### src/rtl/pc_fetch_unit.sv
// Fetch stage: owns the PC, drives the instruction memory address and
// registers the returned instruction with its PC for decode.
module pc_fetch_unit #(
    parameter int                ADDR_W   = 32,
    parameter logic [ADDR_W-1:0] RESET_PC = '0,
    parameter int                CNT_W    = 32
) (
    input  logic              clk,
    input  logic              rst_n,
    input  logic              stall,
    input  logic              redirect_valid,
    input  logic [ADDR_W-1:0] redirect_target,
    output logic [ADDR_W-1:0] imem_addr,
    input  logic [31:0]       imem_instr,
    output logic              if_valid,
    output logic [31:0]       if_instr,
    output logic [ADDR_W-1:0] if_pc,
    output logic              halted,
    output logic              misalign_err,
    output logic [CNT_W-1:0]  fetch_count
);

    typedef enum logic [1:0] {
        BOOT,
        RUN,
        HALT
    } state_t;

    state_t            state;
    state_t            state_n;
    logic [ADDR_W-1:0] pc;
    logic [ADDR_W-1:0] pc_n;
    logic              valid_n;
    logic [31:0]       instr_n;
    logic [ADDR_W-1:0] if_pc_n;
    logic              halted_n;
    logic              misalign_n;
    logic [CNT_W-1:0]  count_n;
    logic [ADDR_W-1:0] target_aligned;
    logic              target_misaligned;

    assign imem_addr         = pc;
    assign target_aligned    = {redirect_target[ADDR_W-1:2], 2'b00};
    assign target_misaligned = (redirect_target[1:0] != 2'b00);

    // Next-state and next-value logic; every register holds by default.
    always_comb begin
        state_n    = state;
        pc_n       = pc;
        valid_n    = if_valid;
        instr_n    = if_instr;
        if_pc_n    = if_pc;
        halted_n   = halted;
        misalign_n = misalign_err;
        count_n    = fetch_count;
        unique case (state)
            BOOT: begin
                valid_n = 1'b0;
                state_n = RUN;
            end
            RUN: begin
                if (redirect_valid) begin
                    pc_n    = target_aligned;
                    valid_n = 1'b0;
                    if (target_misaligned) misalign_n = 1'b1;
                end else if (stall) begin
                    // hold everything
                end else if (imem_instr == 32'h0) begin
                    valid_n  = 1'b0;
                    halted_n = 1'b1;
                    state_n  = HALT;
                end else begin
                    instr_n = imem_instr;
                    if_pc_n = pc;
                    valid_n = 1'b1;
                    pc_n    = pc + ADDR_W'(4);
                    count_n = fetch_count + CNT_W'(1);
                end
            end
            HALT: begin
                valid_n = 1'b0;
                if (redirect_valid) begin
                    pc_n     = target_aligned;
                    halted_n = 1'b0;
                    state_n  = RUN;
                    if (target_misaligned) misalign_n = 1'b1;
                end
            end
            default: begin
                valid_n = 1'b0;
                state_n = BOOT;
            end
        endcase
    end

    // State and datapath registers with asynchronous abort on reset.
    always_ff @(posedge clk or negedge rst_n) begin
        if (!rst_n) begin
            state        <= BOOT;
            pc           <= RESET_PC;
            if_valid     <= 1'b0;
            if_instr     <= 32'h0;
            if_pc        <= '0;
            halted       <= 1'b0;
            misalign_err <= 1'b0;
            fetch_count  <= '0;
        end else begin
            state        <= state_n;
            pc           <= pc_n;
            if_valid     <= valid_n;
            if_instr     <= instr_n;
            if_pc        <= if_pc_n;
            halted       <= halted_n;
            misalign_err <= misalign_n;
            fetch_count  <= count_n;
        end
    end

endmodule
### config.mk
export PLATFORM = asap7
export DESIGN_NAME = pc_fetch_unit
export DESIGN_NICKNAME = d
export VERILOG_FILES = /design/src/rtl/pc_fetch_unit.sv
export SDC_FILE = /design/constraint.sdc
export NUM_CORES = 1
export LEC_CHECK = 0
export ABC_AREA = 1
export BUFFER_PORTS_ARGS = -buffer_cell BUFx2_ASAP7_75t_R
export CORE_ASPECT_RATIO = 1.4
export CORE_UTILIZATION = 25
export CORNER = BC
export CTS_CLUSTER_DIAMETER = 30
export DETAILED_ROUTE_END_ITERATION = 10
export PLACE_DENSITY = 0.45
export SETUP_SLACK_MARGIN = 15.0
export SLEW_MARGIN = 5
export SYNTH_ARGS = -nofsm -noshare
export SYNTH_HDL_FRONTEND = slang
export SYNTH_SLANG_ARGS = --single-unit
### constraint.sdc
# times in ps, capacitances in fF
create_clock -name clk -period 210 [get_ports clk]
set_clock_uncertainty 5 [all_clocks]
set_input_delay 42 -clock clk [delete_from_list [all_inputs] [get_ports clk]]
set_output_delay 42 -clock clk [all_outputs]
set_load 0.5 [all_outputs]
### asap7_excerpts/config.mk
# Excerpt of asap7/config.mk
# The design's config.mk overrides what is set with ?=.
export DONT_USE_CELLS          = *x1p*_ASAP7* *xp*_ASAP7*
export DONT_USE_CELLS          += SDF* ICG*
export PLACE_DENSITY ?= 0.60
export MIN_ROUTING_LAYER       ?= M2
export MIN_CLK_ROUTING_LAYER   ?= M4
export MAX_ROUTING_LAYER       ?= M7
### asap7_excerpts/tech.lef
# Excerpt of asap7/lef/asap7_tech_1x_201209.lef
LAYER M2
  TYPE ROUTING ;
  DIRECTION HORIZONTAL ;
  WIDTH 0.018 ;
  PITCH 0.045 0.036 ;
END M2
LAYER M3
  TYPE ROUTING ;
  DIRECTION VERTICAL ;
  PITCH 0.036 ;
  WIDTH 0.018 ;
END M3
LAYER M4
  TYPE ROUTING ;
  DIRECTION HORIZONTAL ;
  PITCH 0.048 ;
  WIDTH 0.024 ;
END M4
LAYER M5
  TYPE ROUTING ;
  DIRECTION VERTICAL ;
  PITCH 0.048 ;
  WIDTH 0.024 ;
END M5
LAYER M6
  TYPE ROUTING ;
  DIRECTION HORIZONTAL ;
  PITCH 0.064 ;
  WIDTH 0.032 ;
END M6
LAYER M7
  TYPE ROUTING ;
  DIRECTION VERTICAL ;
  PITCH 0.064 ;
  WIDTH 0.032 ;
  TYPE ROUTING ;
  DIRECTION VERTICAL ;
END M7
# Excerpt of asap7/lef/asap7sc7p5t_28_R_1x_220121a.lef
SITE asap7sc7p5t
  CLASS CORE ;
  SIZE 0.054 BY 0.270 ;
END asap7sc7p5t
### asap7_excerpts/setRC.tcl
# Excerpt of asap7/setRC.tcl
# kohm/um and fF/um, for estimates until the routed wires are extracted.
set_layer_rc -layer M2 -resistance 4.62311E-02 -capacitance 1.84542E-01
set_layer_rc -layer M3 -resistance 3.63251E-02 -capacitance 1.53955E-01
set_layer_rc -layer M4 -resistance 2.03083E-02 -capacitance 1.89434E-01
set_layer_rc -layer M5 -resistance 1.93005E-02 -capacitance 1.71593E-01
set_layer_rc -layer M6 -resistance 1.18619E-02 -capacitance 1.76146E-01
set_layer_rc -layer M7 -resistance 1.25311E-02 -capacitance 1.47030E-01
set_wire_rc -signal -resistance 3.23151E-02 -capacitance 1.73323E-01
set_wire_rc -clock -resistance 5.13971E-02 -capacitance 1.44549E-01
### asap7_excerpts/cells.lib
/* An excerpt, not the whole library; the values are those that the flow read. Cells: for some kinds
   of gate, the type with the most instances after synthesis (run 1). It also covers part of the
   worst setup path after synthesis (run 1). Some of that path's arcs have their delay table, with
   only the index points near the path's slews and loads. Units and nominal conditions, the same in
   each file, are given once. Everything else is left out. */
/* asap7/lib/NLDM/asap7sc7p5t_AO_RVT_FF_nldm_211120.lib.gz */
library (asap7sc7p5t_AO_RVT_FF_nldm_211120) {
  delay_model : table_lookup;
  capacitive_load_unit (1,ff);
  leakage_power_unit : "1pW";
  time_unit : "1ps";
  voltage_unit : "1V";
  nom_temperature : 0;
  nom_voltage : 0.77;
  operating_conditions (PVT_0P77V_0C) {
    process : 1;
    temperature : 0;
    voltage : 0.77;
  }
  lu_table_template (delay_template_7x7_x1) {
    variable_1 : input_net_transition;
    variable_2 : total_output_net_capacitance;
  }
  cell (AO21x1_ASAP7_75t_R) {
    area : 0.08748;
    pin (Y) {
      direction : output;
      function : "(A1 * A2) + (B)";
      timing () {
        related_pin : "A2";
        timing_sense : positive_unate;
        timing_type : combinational;
        cell_fall (delay_template_7x7_x1) {
          index_1 ("10, 20, 40");
          index_2 ("0.72, 1.44");
          values ( \
            "14.8948, 17.0571", \
            "17.4909, 19.6835", \
            "21.1703, 23.4258" \
          );
        }
      }
    }
    pin (A1) {
      direction : input;
      capacitance : 0.620008;
    }
    pin (A2) {
      direction : input;
      capacitance : 0.634173;
    }
    pin (B) {
      direction : input;
      capacitance : 0.634463;
    }
  }
}
/* asap7/lib/NLDM/asap7sc7p5t_INVBUF_RVT_FF_nldm_220122.lib.gz */
library (asap7sc7p5t_INVBUF_RVT_FF_nldm_211120) {
  lu_table_template (delay_template_7x7_x1) {
    variable_1 : input_net_transition;
    variable_2 : total_output_net_capacitance;
  }
  cell (INVx1_ASAP7_75t_R) {
    area : 0.04374;
    leakage_power () {
      value : 32.6162;
    }
    pin (Y) {
      direction : output;
      function : "!A";
    }
    pin (A) {
      direction : input;
      capacitance : 0.683716;
    }
  }
  cell (INVx2_ASAP7_75t_R) {
    area : 0.05832;
    pin (Y) {
      direction : output;
      function : "!A";
      timing () {
        related_pin : "A";
        timing_sense : negative_unate;
        timing_type : combinational;
        cell_fall (delay_template_7x7_x1) {
          index_1 ("10, 20, 40");
          index_2 ("1.44, 2.88");
          values ( \
            "5.5889, 7.70026", \
            "7.02784, 9.84565", \
            "8.81972, 12.6278" \
          );
        }
      }
    }
    pin (A) {
      direction : input;
      capacitance : 1.32045;
    }
  }
}
/* asap7/lib/NLDM/asap7sc7p5t_SIMPLE_RVT_FF_nldm_211120.lib.gz */
library (asap7sc7p5t_SIMPLE_RVT_FF_nldm_250407) {
  lu_table_template (delay_template_7x7) {
    variable_1 : input_net_transition;
    variable_2 : total_output_net_capacitance;
  }
  cell (NAND2x1_ASAP7_75t_R) {
    area : 0.08748;
    cell_leakage_power : 73.0228;
    leakage_power () {
      value : 73.0228;
    }
    pin (Y) {
      direction : output;
      function : "(!A) + (!B)";
      timing () {
        related_pin : "B";
        timing_sense : negative_unate;
        timing_type : combinational;
        cell_rise (delay_template_7x7) {
          index_1 ("5, 10, 20, 40");
          index_2 ("0.72, 1.44, 2.88, 5.76, 11.52, 23.04");
          values ( \
            "6.22961, 8.31209, 12.2772, 19.9626, 35.14, 65.3641", \
            "7.80387, 9.91639, 13.8902, 21.6295, 36.8554, 67.1283", \
            "10.0462, 12.84, 17.2648, 25.0184, 40.2995, 70.6058", \
            "13.3297, 16.99, 22.7989, 31.8865, 47.2529, 77.6117" \
          );
        }
        cell_fall (delay_template_7x7) {
          index_1 ("20, 40, 80");
          index_2 ("0.72, 1.44");
          values ( \
            "7.52647, 9.95867", \
            "9.01385, 12.2779", \
            "10.4924, 14.7092" \
          );
        }
      }
    }
    pin (A) {
      direction : input;
      capacitance : 1.07898;
    }
    pin (B) {
      direction : input;
      capacitance : 1.08055;
    }
  }
  cell (NOR2x1_ASAP7_75t_R) {
    area : 0.08748;
    cell_leakage_power : 45.8729;
    leakage_power () {
      value : 45.8729;
    }
    pin (Y) {
      direction : output;
      function : "(!A * !B)";
    }
    pin (A) {
      direction : input;
      capacitance : 1.08944;
    }
    pin (B) {
      direction : input;
      capacitance : 1.10419;
    }
  }
  cell (NOR2x2_ASAP7_75t_R) {
    area : 0.1458;
    pin (Y) {
      direction : output;
      function : "(!A * !B)";
      timing () {
        related_pin : "A";
        timing_sense : negative_unate;
        timing_type : combinational;
        cell_fall (delay_template_7x7) {
          index_1 ("40, 80");
          index_2 ("2.88, 5.76");
          values ( \
            "16.8085, 21.8272", \
            "21.8517, 28.4557" \
          );
        }
      }
      timing () {
        related_pin : "B";
        timing_sense : negative_unate;
        timing_type : combinational;
        cell_fall (delay_template_7x7) {
          index_1 ("20, 40");
          index_2 ("2.88, 5.76");
          values ( \
            "11.553, 15.7468", \
            "14.6501, 20.1329" \
          );
        }
      }
    }
    pin (A) {
      direction : input;
      capacitance : 2.10831;
    }
    pin (B) {
      direction : input;
      capacitance : 2.22658;
    }
  }
}
/* asap7/lib/NLDM/asap7sc7p5t_SEQ_RVT_FF_nldm_220123.lib */
library (asap7sc7p5t_SEQ_RVT_FF_nldm_220123) {
  lu_table_template (delay_template_7x7) {
    variable_1 : input_net_transition;
    variable_2 : total_output_net_capacitance;
  }
  cell (DFFASRHQNx1_ASAP7_75t_R) {
    area : 0.37908;
    leakage_power () {
      value : 190.671;
    }
    pin (QN) {
      direction : output;
      function : "IQN";
      timing () {
        related_pin : "CLK";
        timing_sense : non_unate;
        timing_type : rising_edge;
        cell_rise (delay_template_7x7) {
          index_1 ("5, 10");
          index_2 ("2.88, 5.76");
          values ( \
            "46.3054, 55.9834", \
            "47.8334, 57.5094" \
          );
        }
      }
    }
    pin (CLK) {
      direction : input;
      capacitance : 0.503152;
    }
    pin (D) {
      direction : input;
      capacitance : 0.623429;
    }
    pin (RESETN) {
      direction : input;
      capacitance : 0.802909;
    }
    pin (SETN) {
      direction : input;
      capacitance : 1.16446;
    }
    ff (IQN,IQNN) {
      clear : "!SETN";
      clocked_on : "CLK";
      next_state : "!D";
      preset : "!RESETN";
    }
  }
}
**Use of the excerpt's cells after synthesis (run 1)**

Cells by type:

| cell type | count | total area (sq um) |
|---|---|---|
| INVx1 | 147 | 6.430 |
| NOR2x1 | 134 | 11.722 |
| DFFASRHQNx1 | 129 | 48.901 |
| NAND2x1 | 107 | 9.360 |
| AO21x1 | 95 | 8.311 |
| INVx2 | 8 | 0.467 |
| NOR2x2 | 4 | 0.583 |
| other types (20) | 284 | 30.880 |
| all cells | 908 | 116.655 |

**Cell delays on the worst setup path before layout (run 1)**

Ideal clock, no wire load.

- Path kind: flip-flop to flip-flop
- Launch clock arrival: 0.0 ps

Arcs:

| cell type | pins | edge in and out | slew at the input (ps) | load capacitance (fF) | arc delay (ps) | output arrival (ps) |
|---|---|---|---|---|---|---|
| DFFASRHQNx1 | CLK to QN | rise to rise | 0.0 | 5.75 | 54.4 | 54.4 |
| NOR2x2 | A to Y | rise to fall | 43.8 | 3.64 | 18.7 | 73.1 |
| NAND2x2 | A to Y | fall to rise | 21.1 | 7.12 | 21.0 | 94.0 |
| NOR2x2 | B to Y | rise to fall | 28.4 | 4.11 | 14.9 | 108.9 |
| NAND2x2 | A to Y | fall to rise | 17.2 | 4.63 | 16.2 | 125.1 |
| INVx2 | A to Y | rise to fall | 20.7 | 2.16 | 8.5 | 133.6 |
| NAND2x1 | B to Y | fall to rise | 10.2 | 6.72 | 24.2 | 157.8 |
| NAND2x1 | B to Y | rise to fall | 46.8 | 0.63 | 8.9 | 166.7 |
| AO21x1 | A2 to Y | fall to fall | 12.7 | 1.08 | 16.7 | 183.4 |
| NAND2x1 | B to Y | fall to rise | 9.0 | 0.62 | 7.2 | 190.6 |

- Arrival: 190.6 ps
- Data required time: 190.0 ps
- Path slack: -0.5 ps

==> metrics.md, run 1 <==
| Metric | Value |
|---|---|
| ANT cells | 0 |
| Clock buffer depth | 2 |
| # rows | 94 |
| Top post-synthesis cells by area | DFFASRHQNx1 42%, NOR2x1 10%, NAND2x1 8.0% |
| Fillcell total | 2,444 |
| Nets@finish | 1,597 |
| Min-Delay Path Class | in2async |
| Reg area | 48.9 um^2 |
| CP startpoint kind | flip-flop |
| P&R area growth vs syn | 58.9% |
| Overflow after GRT | 0 |
| Synth Warn # | 1 |
| Clock insertion delay at the later pin of the skew report | 61 ps |
| Die ar. | 558 um^2 |
| Final hold viol count | 0 |
| Worst Path Required | 248 ps |
| Max-slew violation count | 0 |
| Status | finished, violations left |
| Synth cell types | 27 |
| Via density | 5.79 |
| Die X | 20.3 um |
| Max_slew headroom | 72.0% |
| Number of global-route vias before repair | 9,637 |
| GPL Wtd Cong | 0.551 |
| Seq/Total Area, Yosys | 41.9% |
| Mapped Cells | 908 |
| Ys async rst share | 100% |
| Pin count of the biggest net entering global routing | 35 |
| Count leader, synth | INVx1 |
| Fin Hold WS | 3.59 ps |
| Violated checks | negative setup slack |
| Antenna viol nets, final | 0 |
| Yosys reg bits | 129 |
| Max cap viols | 0 |
| Htree depth | 4 |
| Dpl ws | -8.78 ps |
| Number of buffers created by CTS | 17 |
| Pwr per Cell Area | 20,700 nW/um^2 |
| Mapped cell area | 117 um^2 |
| Vias after detailed routing | 10,000 |
| Setup crit start | state[0]$_DFFE_PN0P_ |
| Port Buffers | 194 |
| Drt total wl | 3690 um |
| RSZ-0062 raised after global routing | true |
| Drt first pass iters | 3 |
| Top post-synthesis cells by count | 147 x INVx1, 134 x NOR2x1, 129 x DFFASRHQNx1, 107 x NAND2x1, 95 x AO21x1 |
| Final worst path period share | 101% |
| Leak | 114 nW |
| CORE AREA | 462 um^2 |
| Top_reg_cell synth | DFFASRHQNx1 |
| CTS tree | built |
| Syn Area/Cell | 0.128 um^2 |
| F_max | 4.69 GHz |
| Worst-Margin Slew | 89.7 ps |
| Worst VDD drop | 8.14 mV |
| Initial Utilization | 25.3% |
| Clock slew at reported path FFs | 10 ps |
| Kind of critical path | reg2reg |
| Worst Path Arrival | 251 ps |
| Clock sinks | 129 |
| Ratio of cells with drive above 1 in the final layout | 48.7% |
| Ports | 199 |
| Die height | 27.6 um |
| Setup violations, final | 15 |
| Hpwl dp | 2570 um |
| Reg2reg start | state[0]$_DFFE_PN0P_ |
| CTS Root Cell | BUFx8 |
| Top cell type's share of synthesized area | 41.9% |
| Remaining DRCs | 0 |
| Crit. End Element | flip-flop |
| CP Max Fanout | 7 |
| Footprint of the multi-input gates | 62.5 um^2 |
| Yosys top cell by area | DFFASRHQNx1 |
| Gr usage total | 7.99% |
| Final min period | 213 ps |
| Final worst slack | -3.03 ps |
| Routed len/inst | 2.13 um |
| Initial drt markers | 132 |
| First-pass GRT wire length | 5430 um |
## critical path: stages (launching register included)
cell and delay [ps]:
DFFASRHQNx1 53, NAND2x1 23, NOR2x1 14, NOR2x1 12
NAND2x1 10, AOI21x1 12, BUFx6f 18, BUFx6f 20
OAI21x1 10, NAND2x1 11
## power by group
| part | internal, mW | total [mW] | switching, mW |
|---|---|---|---|
| sequential | 0.917 | 0.993 | 0.0753 |
| combinational | 0.745 | 1.36 | 0.613 |
| clock | 1.04 | 1.48 | 0.445 |
## placed cells by master, fill, tap and decap left out, drive strengths merged, types with 2 or more instances in the layout
master,instances
AND2,69
AND3,17
AO21,95
AOI21,25
BUF,543
DFFASRHQN,129
INV,155
NAND2,109
NAND3,11
NOR2,138
NOR3,5
OA21,6
OAI21,60
OAI22,5
OR2,2
OR4,6
TIEHI,129
TIELO,4
XOR2,30
## repair_timing
| action | 4_1_cts | 5_1_grt |
|---|---|---|
| hold buffers | 70 | 0 |
| endpoints found under the hold margin | 60 | 0 |
| setup endpoints to repair | 146 | 150 |
| pin swaps | 61 | 45 |
| gates cloned | 15 | 8 |
| gates resized for setup | 174 | 81 |
| setup buffers | 92 | 36 |
## flip-flops by register name, summed over array words and instances, names as in the netlist
signal / flops
fetch_count: 32
halted: 1
if_instr: 32
if_pc: 30
if_valid: 1
imem_addr: 30
misalign_err: 1
state: 2
## cells by family (layout without fill, tap and decap cells)
logic type                count (synthesis)  in the layout  synth area share (%)
AOI/OAI and AO/OA                       191            191                  16.8
xor gates and xnor gates                 30             30                  4.12
buffers and inverters                   196            698                  8.65
DFF                                     129            129                  41.9
other                                     2            133                0.0750
and+or+nand+nor                         360            360                  28.5
## layout make-up
cell class | instances | share of cell area [%]
multi-input combinational | 581 | 33.7
sequential | 129 | 26.4
timing repair buffer | 512 | 25.5
clock buffer | 31 | 4.19
inverter | 155 | 4.16
tie | 133 | 3.14
tap | 188 | 2.96
## stage by stage
stage / total power [mW] / TNS (ps) / cells / utilization, % / instance area [um^2]
after floorplan: 1.62 / 0 / 1039 / - / 123
after global placement: 2.01 / -411 / 1477 / 32.1 / 148
after detailed placement: 2.01 / -318 / 1477 / 32.1 / 148
after CTS: 3.77 / -5.28 / 1685 / 38.4 / 177
after global routing: 3.96 / -283 / 1729 / 40.1 / 185
final: 3.83 / -16.7 / 1729 / 40.1 / 185
## final timing paths
path	end	depth (start not counted)	slack [ps]
max in group asynchronous	fetch_count[11]$_DFFE_PN0P_	3	153
max	imem_addr[14]$_DFFE_PN0P_	9	-3
min	imem_addr[27]$_DFFE_PN0P_	3	4
min reg2reg	if_valid$_DFFE_PN0P_	1	33
max reg2reg	imem_addr[14]$_DFFE_PN0P_	9	-3
min in group clk	if_instr[4]$_DFFE_PN0P_	3	4
## per-layer routing
metal  share of wire [%]  wire length (um)  global-route usage [%]
M2                    38              1400                    16.9
M3                    52              1910                    17.1
M4                   6.9               256                    2.39
M5                   3.0               112                    2.47
M6                     0                 0                       0
M7                     0                 0                       0
Note: power is estimated with default switching activity, not from simulation.
==> run 2: changes to the inputs <==
--- a/config.mk
+++ b/config.mk
@@ -5,14 +5,14 @@
 export SDC_FILE = /design/constraint.sdc
 export NUM_CORES = 1
 export LEC_CHECK = 0
-export ABC_AREA = 1
+export ABC_AREA = 0
 export BUFFER_PORTS_ARGS = -buffer_cell BUFx2_ASAP7_75t_R
 export CORE_ASPECT_RATIO = 1.4
 export CORE_UTILIZATION = 25
 export CORNER = BC
 export CTS_CLUSTER_DIAMETER = 30
 export DETAILED_ROUTE_END_ITERATION = 10
-export PLACE_DENSITY = 0.45
+export PLACE_DENSITY = 0.46
 export SETUP_SLACK_MARGIN = 15.0
 export SLEW_MARGIN = 5
 export SYNTH_ARGS = -nofsm -noshare
==> run 2 against run 1 <==
Effect of this change:
- the run still ends with negative setup slack unresolved
- maximum frequency shrank 4.9%
- count of clock-buffer cells in the layout shrank 7
- sequential share of layout area grew 5.5 points
- largest cell class is now registers
- via count shrank 13%
- final cell count shrank 17%
- highest routed layer unchanged
- worst hold slack lost 1.5 ps
==> metrics.md, run 2 <==
| Metric | Value |
|---|---|
| Registers with the most flip-flops | fetch_count x32, if_instr x32 |
| Final total power | 3.28 mW (-14%) |
| CP dominant cell by count | OR4x1 |
| Final worst path period share | 107% (+5.2 points) |
| Mapped Cells | 693 (-24%) |
| Nets@finish | 1,311 (-18%) |
| Clock slew at reported path FFs | 9 ps (about the same) |
| Delay of the slowest critical-path stage | 42 ps (-11 ps) |
| Worst Path Arrival | 263 ps (+12 ps) |
| Ys async rst share | 100% (unchanged) |
| P&R area growth vs syn | 55.9% |
| Ports | 199 (unchanged) |
| Htree depth | 4 (unchanged) |
| Setup Total Neg Slack | -217 ps (-201 ps) |
| Initial drt markers | 161 (+22%) |
| F_max | 4.47 GHz (-4.9%) |
| Top cell type's share of synthesized area | 49.8% (+7.9 points) |
| Max cap viols | 0 (unchanged) |
| CP startpoint kind | flip-flop |
| Worst-Margin Slew | 73.8 ps (-15.9 ps) |
| Drt first pass iters | 4 (+1) |
| Initial Utilization | 25.3% (+0.091 points) |
| Area after DPL | 132 um^2 (-11%) |
| Final hold viol count | 0 (unchanged) |
| Mapped cell area | 98.2 um^2 (-16%) |
| Dpl ws | -35.3 ps (-26.5 ps) |
| Setup violations, final | 36 (+21) |
| Slowest CP cell | DFFASRHQNx1 |
| Number of buffers created by CTS | 17 (unchanged) |
| Yosys top cell by area | DFFASRHQNx1 |
| Overflow after GRT | 0 (unchanged) |
| Clock buffer depth | 2 (unchanged) |
| Leak | 88.0 nW (-23%) |
| Commonest cells after routing, fill and taps aside | 224 x BUFx2, 167 x BUFx3, 129 x DFFASRHQNx1, 129 x TIEHIx1, 97 x INVx1 |
| Seq/Total Area, Yosys | 49.8% (+7.9 points) |
| Antenna viol nets, final | 0 (unchanged) |
| Via density | 6.14 (+6.0%) |
| Final Util | 39.5% (-0.61 points) |
| Top_reg_cell synth | DFFASRHQNx1 |
| Count leader, synth | INVx1 |
| Die ar. | 477 um^2 (-15%) |
| CP Max Fanout | 9 (+2) |
| Final Instance Area | 153 um^2 (-17%) |
| Pin count of the biggest net entering global routing | 32 (-8.6%) |
| CTS tree | built |
| ANT cells | 0 (unchanged) |
| Max_slew headroom | 76.9% (+5.0 points) |
| Ratio of cells with drive above 1 in the final layout | 49.8% (+1.1 points) |
| Clock insertion delay at the later pin of the skew report | 60 ps (about the same) |
| Final worst slack | -13.9 ps (-10.9 ps) |
| Yosys reg bits | 129 (unchanged) |
| # rows | 86 (-8.5%) |
| Final min period | 224 ps (+10.9 ps) |
| Worst VDD drop | 12.2 mV (+50%) |
| Top post-synthesis cells by count | 134 x INVx1, 129 x DFFASRHQNx1, 65 x OR3x1, 63 x AO21x1, 55 x OA21x2 |
| Die X | 18.8 um (-7.4%) |
| Cell family contributing the most delay on the critical path | simple AND/OR/NAND/NOR gates |
| Number of global-route vias before repair | 8,441 (-12%) |
| Violated checks | negative setup slack |
| Synth cell types | 34 (+26%) |
| RSZ-0062 raised after global routing | true |
| Synth Warn # | 1 (unchanged) |
| Hpwl dp | 2260 um (-12%) |
| Crit. End Element | flip-flop |
| Fillcell total | 2,041 (-16%) |
| Vias after detailed routing | 8,758 (-13%) |
| Status | finished, violations left |
| Pwr per Cell Area | 21,400 nW/um^2 (+3.5%) |
| Kind of critical path | reg2reg |
| Port Buffers | 194 (unchanged) |
| Remaining DRCs | 0 (unchanged) |
| Buf+Inv Stages, Crit Path | 1 (-1) |
| CTS Root Cell | BUFx8 |
| Clock sinks | 129 (unchanged) |
| Min-Delay Path Class | in2async |
| Die height | 25.5 um (-7.6%) |
| Drt total wl | 3140 um (-15%) |
| Routed len/inst | 2.20 um (+3.3%) |
| Gr usage total | 7.99% (about the same) |
| Max-slew violation count | 0 (unchanged) |
| Syn Area/Cell | 0.142 um^2 (+10%) |
| Top post-synthesis cells by area | DFFASRHQNx1 50%, INVx1 6.0%, OR3x1 5.8% |
| First-pass GRT wire length | 4680 um (-14%) |
| Critical-path cell list | OR4x1, OR4x2, OR4x1, BUFx6f, OR4x1, XNOR2x2 |
| CORE AREA | 387 um^2 (-16%) |
| GPL Wtd Cong | 0.547 (-0.69%) |
| Commonest non-fill, non-tap cell in the layout | BUFx2 |
| Worst Path Required | 249 ps (about the same) |
-- run 2: cell count changes after synthesis, sizes merged, moves of 20 or more --
cell,before,now
OR3,1,65
OA21,6,55
OAI21,60,19
OR4,6,39
XNOR2,0,31
XOR2,30,1
AO21,95,64
NAND2,109,1
AND2,69,6
INV,155,135
NOR2,138,8
-- run 2: layout make-up --
type | count | area (um^2) | area share (%)
well taps | 172 | 5.02 | 3.28
repair buffers | 442 | 39.3 | 25.7
flip-flops and latches | 129 | 48.9 | 31.9
tie cells | 133 | 5.82 | 3.80
clock buffers | 24 | 6.55 | 4.27
clock inverters | 7 | 0.569 | 0.371
inverters | 135 | 6.65 | 4.34
multi-input cells | 385 | 40.3 | 26.3
-- run 2: per-stage QoR --
step	instances	hold slack, ps
6_report	1427	2.07
3_3_place_gp	1267	34.4
2_1_floorplan	824	20.1
3_5_place_dp	1267	34.9
5_1_grt	1427	1.08
4_1_cts	1399	0.546
-- run 2: kinds of logic (layout without fill, tap and decap cells) --
logic type      after synthesis  in the layout  share of synthesized area [%]
flops                       129            129                           49.8
xor+xnor                     32             32                           5.31
buf+inv                     177            608                           9.29
simple gates                182            182                           17.2
compound gates              171            171                           18.3
other cells                   2            133                         0.0891
-- run 2: where the power goes --
group          switching [mW]  total, mW  leakage [nW]  internal (mW)
Combinational           0.393      0.924          65.9          0.531
Sequential             0.0609      0.992          15.2          0.931
Clock                   0.464       1.36          6.89          0.898
Total                   0.917       3.28          88.0           2.36
-- run 2: worst paths after layout --
check | from | to | slack [ps] | cells after the start
worst min register to register | if_pc[2]$_DFFE_PN0P_ | if_pc[2]$_DFFE_PN0P_ | 35 | 1
worst min-delay path | rst_n | imem_addr[3]$_DFFE_PN0P_ | 2 | 3
worst max-delay path | fetch_count[0]$_DFFE_PN0P_ | fetch_count[31]$_DFFE_PN0P_ | -14 | 6
min in group clk | redirect_target[22] | imem_addr[22]$_DFFE_PN0P_ | 4 | 4
worst max register to register | fetch_count[0]$_DFFE_PN0P_ | fetch_count[31]$_DFFE_PN0P_ | -14 | 6
max in group asynchronous | rst_n | fetch_count[3]$_DFFE_PN0P_ | 142 | 4
-- run 2: what timing repair did --
action,4_1_cts,5_1_grt
pin swaps,82,50
resized for setup,73,42
setup buffers,55,25
cloned,8,3
hold buffers,38,0
setup endpoints to repair,137,144
hold endpoints to repair,56,0
-- run 2: layer usage --
metal  global-route usage (%)  routed length, um  share of wire [%]
M2                       16.7               1170                 37
M3                       17.3               1630                 52
M4                       2.58                248                7.9
M5                       2.18                 96                3.1
M6                          0                  0                  0
M7                          0                  0                  0
-- run 2: worst min-delay path, cell delays in order --
cell and delay, ps:
BUFx2 10, BUFx2 12, BUFx3 19
